### config.mk
export PLATFORM = ihp-sg13g2
export DESIGN_NAME = can_trailer_sequencer
export DESIGN_NICKNAME = d
export VERILOG_FILES = /design/src/rtl/can_trailer_sequencer.sv
export SDC_FILE = /design/constraint.sdc
export NUM_CORES = 1
export LEC_CHECK = 0
export BUFFER_PORTS_ARGS = -buffer_cell sg13g2_buf_2
export CORE_AREA = 20 20 83 86
export CTS_CLUSTER_SIZE = 5
export DETAILED_ROUTE_END_ITERATION = 8
export DIE_AREA = 0 0 103 106
export PLACE_DENSITY = 0.63
export SYNTH_ARGS = -nofsm -noshare
export SYNTH_HDL_FRONTEND = slang
export SYNTH_SLANG_ARGS = --single-unit
export TNS_END_PERCENT = 5
### constraint.sdc
create_clock -name SP -period 1.8 [get_ports SP]
set_input_delay 0.09 -clock SP [delete_from_list [all_inputs] [get_ports SP]]
set_output_delay 0.09 -clock SP [all_outputs]
set_load 0.01 [all_outputs]
### src/rtl/can_trailer_sequencer.sv
// CAN frame trailer sequencer: walks CRC delimiter, ACK slot/delimiter, EOF and
// intermission one bit per SP edge, flagging form errors and marking the first EOF bit.
module can_trailer_sequencer #(
  parameter int EOF_BITS   = 7,
  parameter int INTER_BITS = 3
) (
  input  logic SP,
  input  logic reset,
  input  logic RX,
  input  logic CRC_End,
  output logic EOF_Flag,
  output logic CRC_Delim_Error,
  output logic ACK_Error,
  output logic ACK_Delim_Error,
  output logic Overload_Req,
  output logic Frame_Done,
  output logic Busy
);

  typedef enum logic [2:0] {
    IDLE,
    CRC_DEL,
    ACK_SLOT,
    ACK_DEL,
    EOF,
    INTER
  } state_t;

  localparam logic [3:0] EOF_LAST   = 4'(EOF_BITS - 1);
  localparam logic [3:0] INTER_LAST = 4'(INTER_BITS - 1);

  state_t     state_reg, state_next;
  logic [3:0] cnt_reg, cnt_next;
  logic       eof_flag_reg, eof_flag_next;
  logic [2:0] err_reg, err_next;  // [0] CRC delimiter, [1] ACK slot, [2] ACK delimiter
  logic       overload_reg, overload_next;
  logic       done_reg, done_next;
  logic       busy_reg, busy_next;

  always_ff @(posedge SP or negedge reset) begin
    if (!reset) begin
      state_reg    <= IDLE;
      cnt_reg      <= 4'd0;
      eof_flag_reg <= 1'b1;
      err_reg      <= 3'b111;
      overload_reg <= 1'b1;
      done_reg     <= 1'b0;
      busy_reg     <= 1'b0;
    end else begin
      state_reg    <= state_next;
      cnt_reg      <= cnt_next;
      eof_flag_reg <= eof_flag_next;
      err_reg      <= err_next;
      overload_reg <= overload_next;
      done_reg     <= done_next;
      busy_reg     <= busy_next;
    end
  end

  always_comb begin
    state_next    = state_reg;
    cnt_next      = cnt_reg;
    eof_flag_next = 1'b1;
    err_next      = err_reg;
    overload_next = 1'b1;
    done_next     = 1'b0;

    case (state_reg)
      IDLE: begin
        if (CRC_End) begin
          state_next = CRC_DEL;
          cnt_next   = 4'd0;
          err_next   = 3'b111;
        end
      end
      CRC_DEL: begin
        if (!RX) err_next[0] = 1'b0;
        state_next = ACK_SLOT;
        cnt_next   = 4'd0;
      end
      ACK_SLOT: begin
        if (RX) err_next[1] = 1'b0;
        state_next = ACK_DEL;
        cnt_next   = 4'd0;
      end
      ACK_DEL: begin
        if (!RX) err_next[2] = 1'b0;
        state_next    = EOF;
        cnt_next      = 4'd0;
        eof_flag_next = 1'b0;
      end
      EOF: begin
        if (cnt_reg == EOF_LAST) begin
          state_next = INTER;
          cnt_next   = 4'd0;
        end else begin
          cnt_next = cnt_reg + 4'd1;
        end
      end
      INTER: begin
        // A dominant third intermission bit is a new SOF, not an overload.
        if ((cnt_reg <= 4'd1) && !RX) overload_next = 1'b0;
        if (cnt_reg == INTER_LAST) begin
          state_next = IDLE;
          cnt_next   = 4'd0;
          done_next  = 1'b1;
        end else begin
          cnt_next = cnt_reg + 4'd1;
        end
      end
      default: begin
        state_next = IDLE;
        cnt_next   = 4'd0;
      end
    endcase

    busy_next = (state_next != IDLE);
  end

  assign EOF_Flag        = eof_flag_reg;
  assign CRC_Delim_Error = err_reg[0];
  assign ACK_Error       = err_reg[1];
  assign ACK_Delim_Error = err_reg[2];
  assign Overload_Req    = overload_reg;
  assign Frame_Done      = done_reg;
  assign Busy            = busy_reg;

endmodule
==> impl_metrics.tcl, run 1 <==
set metrics [dict create \
    drv_fanout 0 \
    die_y_um 106 \
    drt-wirelength-per-cell_um 19.82 \
    maxSlewHeadroom_pct 90.82 \
    clkLatencyLatePin_ns 0.17 \
    ant_nets 0 \
    crit_chain "buf_1 -> nor4_2 -> a21oi_1 -> nand2b_1 -> o21ai_1" \
    drive_above_1_share_pct 17.58 \
    seq_area_frac_synth_pct 53.31 \
    synth_cells 76 \
    fin_hold_ws_ns 0.08288 \
    dr.pass1.iters 4 \
    tap_cells 0 \
    hp-start "RX" \
    cts-root-buf "buf_2" \
    postCtsHoldBufs 0 \
    antenna_found_initial 0 \
    leakagePower_nw 155.1 \
    final_cell_mix "dfrbpq_1 (14), buf_2 (13), o21ai_1 (10), inv_1 (7)" \
    period_minus_slack_ns 0.9534 \
    yosysWarnings 1 \
    synthesis.area_mm2 0.001286 \
    finalSetupViolCount 0 \
    grt_overflow_total 0 \
    fin_tns_setup_ns 0 \
    synth.largest_area_cell "dfrbpq_1" \
    vias 533 \
    antennaDiodeCount 0 \
    path_buf_inv 1 \
    io_pins 11 \
    dieArea_mm2 0.01092 \
    drt_iter0_markers 20 \
    hold_class "input pin to flip-flop" \
    worstMarginPinSlew_ns 0.2303 \
    cts_setup_buffers 0 \
    grt_pass1_vias 539 \
    grt_max_degree 9 \
    hpwlAfterDp_um 1458 \
    grtUsageTotal_pct 2.476 \
    cts_buffers 3 \
    cts_resized 0 \
    clockBufferDepth 2 \
    cts.clk_slew.worst_paths_ns 0.07 \
    synth_top_area_share_pct 53.31 \
    run_status "complete, no violations" \
    cp-start-kind "flip-flop" \
    numPortBuffers 10 \
    layout_commonest_cell "dfrbpq_1" \
    start_util_pct 34.09 \
    cpLargestDelayFamily "simple AND/OR/NAND/NOR gates" \
    irDropWorstVdd_uv 4563 \
    synthTopCellsByArea "dfrbpq_1 (53%), o21ai_1 (7.1%), a21oi_1 (4.2%), nand2b_1 (4.2%), buf_16 (3.5%)" \
    cts_tree "done" \
    die_x_um 103 \
    critPathLaunch "state_reg[1]$_DFF_PN0_" \
    synth_seq_cells 14 \
    hold_violations 0 \
    synth_cell_type_count 19 \
    layout.nets 97 \
    post-route-period-util_pct 52.97 \
    rows 16 \
    fmax_mhz 1049 \
    cp_max_fo 6 \
    arrival_ns 0.99 \
    powerDensity_mw_per_mm2 691.1 \
    drc 0 \
    wl_um 1804 \
    slew_violations 0 \
    grt_pass1_wl_um 2937 \
    htree_num_levels 1 \
    slowest_stage "nor4_2" \
    skew_ns 0.006275 \
    setup.worst_path.class "flip-flop to flip-flop" \
    endpoint_kind "flip-flop" \
    areaGrowthSynthToFinish_pct 6.065 \
    critPathRequiredTime_ns 1.84 \
    critical_path.max_stage_delay_ns 0.25 \
    drv_cap 0 \
    regToRegStartpoint "state_reg[1]$_DFF_PN0_" \
    viasPerCell 5.857 \
    place_congestion 0.4652 \
    rsz0062_at_grt "no" \
    cts_num_sinks 14 \
    avgSynthCellArea_um2 16.93 \
    syn_nets 80 \
    largest_reg_flops 4 \
    core_area_mm2 0.003774 \
]
==> worst paths after layout <==
check	endpoint	slack, ns	depth (start not counted)
worst max-delay path	cnt_reg[3]$_DFFE_PN0P_	0.85	5
worst min-delay path	Overload_Req$_DFF_PN1_	0.08	2
worst max register to register	cnt_reg[3]$_DFFE_PN0P_	0.85	5
worst min register to register	err_reg[1]$_DFFE_PN1P_	0.31	2
max in group asynchronous	Frame_Done$_DFF_PN0_	1.35	2
min in group asynchronous	err_reg[2]$_DFFE_PN1P_	0.14	1
==> Yosys cell counts <==
| master | number |
|---|---|
| or2_2 | 1 |
| inv_1 | 7 |
| xnor2_1 | 2 |
| or2_1 | 2 |
| nand2b_1 | 6 |
| nor3_1 | 4 |
| nand3_1 | 5 |
| nor2_1 | 6 |
| buf_16 | 1 |
| nor2b_2 | 1 |
| nor2b_1 | 1 |
| dfrbpq_1 | 14 |
| nor4_2 | 1 |
| a21oi_1 | 6 |
| o21ai_1 | 10 |
| nor4_1 | 1 |
| buf_8 | 1 |
| nand3b_1 | 1 |
| nand2_1 | 6 |
==> per-layer routing <==
metal	part of all wire [%]	wire length, µm	up-vias	GRT usage (%)
Metal5	0	0	-	0
Metal4	0	0	0	0
Metal3	43	777	0	3.983
Metal2	57	1027	240	6.253
Metal1	-	-	293	-
==> logic make-up after synthesis <==
logic type	synth area share, %
simple gates	24.82
compound gates	11.28
flops	53.31
buf+inv	8.322
xor+xnor	2.257
==> where the power goes <==
part           switching [mW]  internal, mW
logic                   0.150         0.119
clock network          0.0539        0.0334
registers              0.0398         0.547
==> cell type report <==
type	count	area, µm²
clock buffers	3	27.22
fillers	251	2410
inverters	7	38.10
multi-input cells	53	493.5
flip-flops and latches	14	685.8
repair buffers	14	119.8
==> per-stage QoR <==
step	setup slack, ns	power [mW]	instances	util (%)	area, µm²
CTS	0.8385	0.9514	91	36.15	1364
floorplan	1.026	0.8366	76	-	1286
finish	0.8466	0.9430	91	36.15	1364
global route	0.7358	1.004	91	36.15	1364
global placement	0.8752	0.8633	88	35.43	1337
detailed placement	0.8661	0.8693	88	35.43	1337
(Power assumes the default switching activity.)
==> inputs of run 2 (changes only) <==
--- a/config.mk
+++ b/config.mk
@@ -10,7 +10,7 @@
 export CTS_CLUSTER_SIZE = 5
 export DETAILED_ROUTE_END_ITERATION = 8
 export DIE_AREA = 0 0 103 106
-export PLACE_DENSITY = 0.63
+export PLACE_DENSITY = 0.65
 export SYNTH_ARGS = -nofsm -noshare
 export SYNTH_HDL_FRONTEND = slang
 export SYNTH_SLANG_ARGS = --single-unit
==> constraint.sdc (replaced) <==
create_clock -name SP -period 0.85 [get_ports SP]
set_input_delay 0.0425 -clock SP [delete_from_list [all_inputs] [get_ports SP]]
set_output_delay 0.0425 -clock SP [all_outputs]
set_load 0.01 [all_outputs]
==> impl_metrics.tcl, run 2 (synthesis results as in run 1) <==
set metrics [dict create \
    largest_reg_flops 4 \
    placed_cell_area_mm2 0.001366 \
    regToRegSetupSlack_ns 0.05 \
    critPathRequiredTime_ns 0.91 \
    cts-root-buf "buf_2" \
    grt_pass1_wl_um 3153 \
    core_area_mm2 0.003774 \
    irDropWorstVdd_uv 6431 \
    drive_above_1_share_pct 24.24 \
    hp-start "RX" \
    post-route-period-util_pct 94.28 \
    cts_buffers 3 \
    grt_use_metal4_pct 0 \
    wl_um 1949 \
    cts.clk_slew.worst_paths_ns 0.07 \
    areaGrowthSynthToFinish_pct 11.99 \
    final_cell_mix "buf_2 (16), dfrbpq_1 (11), o21ai_1 (10), buf_1 (9), inv_1 (7)" \
    endpoint_kind "flip-flop" \
    cts_num_sinks 14 \
    leakagePower_nw 150.3 \
    viasPerCell 5.566 \
    antennaDiodeCount 0 \
    grt_max_degree 8 \
    drv_fanout 0 \
    tap_cells 0 \
    start_util_pct 34.09 \
    run_status "complete, no violations" \
    die_x_um 103 \
    grtUsageTotal_pct 2.726 \
    critPathLaunch "cnt_reg[1]$_DFFE_PN0P_" \
    fin_tns_setup_ns 0 \
    worstMarginPinSlew_ns 0.1458 \
    maxSlewHeadroom_pct 94.18 \
    dieArea_mm2 0.01092 \
    stdcell_area_mm2 0.001441 \
    grt_overflow_total 0 \
    hold_violations 0 \
    regToRegStartpoint "cnt_reg[1]$_DFFE_PN0P_" \
    place_congestion 0.4620 \
    rows 16 \
    worstReg2RegEnd "cnt_reg[0]$_DFFE_PN0P_" \
    cts_tree "done" \
    layout.nets 105 \
    ant_nets 0 \
    hpwlAfterDp_um 1583 \
    top_usage_layer "Metal2" \
    hold_depth 2 \
    io_pins 11 \
    arrival_ns 0.86 \
    numPortBuffers 10 \
    cp-start-kind "flip-flop" \
    drt_iter0_markers 35 \
    worst_r2r_path_depth 4 \
    drc 0 \
    period_minus_slack_ns 0.8014 \
    setup.worst_path.class "flip-flop to flip-flop" \
    min_to "Overload_Req$_DFF_PN1_" \
    fin_hold_ws_ns 0.03463 \
    dr.pass1.iters 4 \
    antenna_found_initial 0 \
    grt_pass1_vias 520 \
    hold_class "input pin to flip-flop" \
    skew_ns 0.002410 \
    finalSetupViolCount 0 \
    htree_num_levels 1 \
    finalCoreUtilization_pct 38.17 \
    use_metal2_pct 7.540 \
    drv_cap 0 \
    clkLatencyLatePin_ns 0.17 \
    layout_commonest_cell "buf_2" \
    rsz0062_at_grt "yes" \
    die_y_um 106 \
    drt-wirelength-per-cell_um 19.69 \
    postCtsHoldBufs 0 \
    powerDensity_mw_per_mm2 1444 \
    vias 551 \
    clockBufferDepth 2 \
    fmax_mhz 1248 \
    cp_max_fo 6 \
    slew_violations 0 \
    use_metal3_pct 3.917 \
]
## run 2: cell count changes in the layout (fill, tap and decap cells not counted), sizes merged
cell,before,now
buf,17,25
## run 2: per-layer routing
| layer | wire, µm | vias to the layer above |
|---|---|---|
| Metal1 | - | 309 |
| Metal2 | 1115 | 232 |
| Metal5 | 0 | - |
| Metal4 | 59 | 0 |
| Metal3 | 775 | 10 |
## run 2: final cells by class
| cell class | instances | area [µm²] |
|---|---|---|
| sequential | 14 | 691.3 |
| multi-input combinational | 53 | 500.8 |
| inverter | 7 | 38.10 |
| clock buffer | 3 | 27.22 |
| fill | 252 | 2333 |
| timing repair buffer | 22 | 183.3 |
## run 2: report_power, final
| group | switching, mW | internal [mW] | total (mW) |
|---|---|---|---|
| clock | 0.115 | 0.0708 | 0.186 |
| sequential | 0.0934 | 1.17 | 1.26 |
| combinational | 0.334 | 0.297 | 0.631 |
| total | 0.542 | 1.54 | 2.08 |
## run 2: how the worst max path moves through the flow
stage / end / slack (ns)
finish: cnt_reg[0]$_DFFE_PN0P_ / 0.05
global placement: Overload_Req$_DFF_PN1_ / 0.005
detailed placement: Frame_Done$_DFF_PN0_ / 0.01
global route: cnt_reg[1]$_DFFE_PN0P_ / -0.003
CTS: state_reg[0]$_DFF_PN0_ / 0.01
floorplan: cnt_reg[3]$_DFFE_PN0P_ / 0.08
## run 2: worst max-delay path, stage by stage, from the launching register on
cell and delay (ns):
dfrbpq_1 0.25, nand2b_1 0.10, or2_1 0.16, o21ai_1 0.12, o21ai_1 0.07
## run 2: stage by stage
stage	power, mW	setup WS [ns]	std cells
floorplan	1.772	0.07572	76
global placement	1.854	0.005414	92
detailed placement	1.863	0.01262	92
CTS	2.062	0.01445	98
global route	2.204	-0.003064	99
finish	2.080	0.04858	99
## run 2: timing repair
action,4_1_cts,5_1_grt
endpoints found under the hold margin,0,0
setup endpoints to repair,3,9
pin swaps,1,3
gates resized for setup,1,6
gates cloned,0,0
setup buffers,3,1
==> inputs of run 3 (changes only) <==
--- a/config.mk
+++ b/config.mk
@@ -10,7 +10,8 @@
 export CTS_CLUSTER_SIZE = 5
 export DETAILED_ROUTE_END_ITERATION = 8
 export DIE_AREA = 0 0 103 106
-export PLACE_DENSITY = 0.65
+export PLACE_DENSITY = 0.63
+export SETUP_SLACK_MARGIN = 0.2
 export SYNTH_ARGS = -nofsm -noshare
 export SYNTH_HDL_FRONTEND = slang
 export SYNTH_SLANG_ARGS = --single-unit
==> constraint.sdc (replaced) <==
create_clock -name SP -period 0.8 [get_ports SP]
set_input_delay 0.04 -clock SP [delete_from_list [all_inputs] [get_ports SP]]
set_output_delay 0.04 -clock SP [all_outputs]
set_load 0.01 [all_outputs]
==> impl_metrics.tcl, run 3 (synthesis results as in run 1) <==
set metrics [dict create \
    largest_reg_flops 4 \
    tap_cells 0 \
    grt_max_degree 9 \
    slew_violations 0 \
    hold_violations 0 \
    finalSetupViolCount 4 \
    powerDensity_mw_per_mm2 1526 \
    wl_um 2266 \
    cts_tree "done" \
    drv_fanout 0 \
    endpoint_kind "flip-flop" \
    worst_r2r_path_depth 5 \
    grt_pass1_vias 581 \
    start_util_pct 34.09 \
    drc 0 \
    finalPower_mw 2.323 \
    die_x_um 103 \
    layout_commonest_cell "buf_2" \
    grtUsageTotal_pct 2.842 \
    drt_iter0_markers 32 \
    drive_above_1_share_pct 31.37 \
    cp_max_fo 7 \
    die_y_um 106 \
    cts_buffers 3 \
    htree_num_levels 1 \
    cts-root-buf "buf_2" \
    leakagePower_nw 145.1 \
    arrival_ns 0.89 \
    hold_class "input pin to flip-flop" \
    dieArea_mm2 0.01092 \
    dr.pass1.iters 4 \
    numPortBuffers 10 \
    cts_num_sinks 14 \
    setup.worst_path.class "flip-flop to flip-flop" \
    fin_hold_ws_ns 0.08686 \
    failed_checks "negative setup slack" \
    hold_depth 3 \
    layout.nets 107 \
    irDropWorstVdd_uv 9818 \
    worstMarginPinSlew_ns 0.2294 \
    viasPerCell 5.843 \
    post-route-period-util_pct 105.1 \
    io_pins 11 \
    critPathRequiredTime_ns 0.85 \
    clockBufferDepth 2 \
    ant_nets 0 \
    maxSlewHeadroom_pct 90.85 \
    areaGrowthSynthToFinish_pct 18.34 \
    core_area_mm2 0.003774 \
    grt_overflow_total 0 \
    antennaDiodeCount 0 \
    final_cell_mix "buf_2 (17), dfrbpq_1 (13), o21ai_1 (10), buf_1 (9), inv_1 (7)" \
    period_minus_slack_ns 0.8407 \
    fmax_mhz 1189 \
    rsz0062_at_grt "yes" \
    place_congestion 0.4599 \
    finalWorstSetupSlack_ns -0.04073 \
    antenna_found_initial 0 \
    run_status "finished, violations left" \
    grt_pass1_wl_um 3312 \
    skew_ns 0.005429 \
    clkLatencyLatePin_ns 0.17 \
    vias 596 \
    drv_cap 0 \
    drt-wirelength-per-cell_um 22.22 \
    hpwlAfterDp_um 1575 \
    cp-start-kind "flip-flop" \
    rows 16 \
    cts.clk_slew.worst_paths_ns 0.08 \
]
==> run 3: cell count changes in the layout (fill, tap and decap cells not counted), sizes merged <==
cell         change
buf              +2
dlygate4sd3      +1
==> run 3: report_power, final <==
part | switching (mW) | internal (mW)
Sequential | 0.0738 | 1.23
Clock | 0.133 | 0.0893
Combinational | 0.434 | 0.361
Total | 0.641 | 1.68
==> run 3: timing repair <==
action,CTS,global route
hold endpoints to repair,0,1
hold buffers,0,1
gates resized for setup,5,7
pin swaps,3,5
setup buffers,2,1
endpoints found under the setup margin,14,15
==> run 3: critical path, stage by stage (launching register included) <==
cell      delay, ns
dfrbpq_2       0.21
buf_2          0.08
nor2b_2        0.17
buf_1          0.11
o21ai_1        0.07
o21ai_1        0.10
==> run 3: worst paths after layout <==
kind	slack, ns	startpoint	to
setup reg to reg	-0.04	state_reg[2]$_DFF_PN0_	cnt_reg[0]$_DFFE_PN0P_
hold reg to reg	0.32	err_reg[1]$_DFFE_PN1P_	err_reg[1]$_DFFE_PN1P_
hold / removal	0.09	RX	err_reg[1]$_DFFE_PN1P_
setup / recovery	-0.04	state_reg[2]$_DFF_PN0_	cnt_reg[0]$_DFFE_PN0P_
max in group asynchronous	0.49	reset	state_reg[1]$_DFF_PN0_
min in group asynchronous	0.10	reset	cnt_reg[2]$_DFFE_PN0P_
==> run 3: per-layer routing <==
| layer | part of all wire (%) | up-vias | global-route usage [%] | wire [µm] |
|---|---|---|---|---|
| Metal5 | 0 | - | 0 | 0 |
| Metal4 | 4.0 | 0 | 0.2759 | 91 |
| Metal3 | 39 | 21 | 3.851 | 875 |
| Metal2 | 57 | 261 | 7.908 | 1299 |
| Metal1 | - | 314 | - | - |
==> run 3: cell type report <==
class	instances	area (µm²)
Fill cell	248	2252
Timing Repair Buffer	24	215.9
Clock buffer	4	34.47
Inverter	7	38.10
Multi-Input combinational cell	53	546.1
Sequential cell	14	687.7
==> run 3: through the flow <==
stage | utilization [%] | instances | setup TNS, ns | setup slack, ns | cell area [µm²]
floorplan | - | 76 | 0 | 0.06625 | 1288
global placement | 36.83 | 94 | 0 | 0.02721 | 1390
detailed placement | 36.83 | 94 | -0.001263 | -0.001263 | 1390
CTS | 38.75 | 100 | -0.005772 | -0.005772 | 1462
global route | 40.34 | 102 | -0.3554 | -0.07030 | 1522
finish | 40.34 | 102 | -0.1178 | -0.04073 | 1522
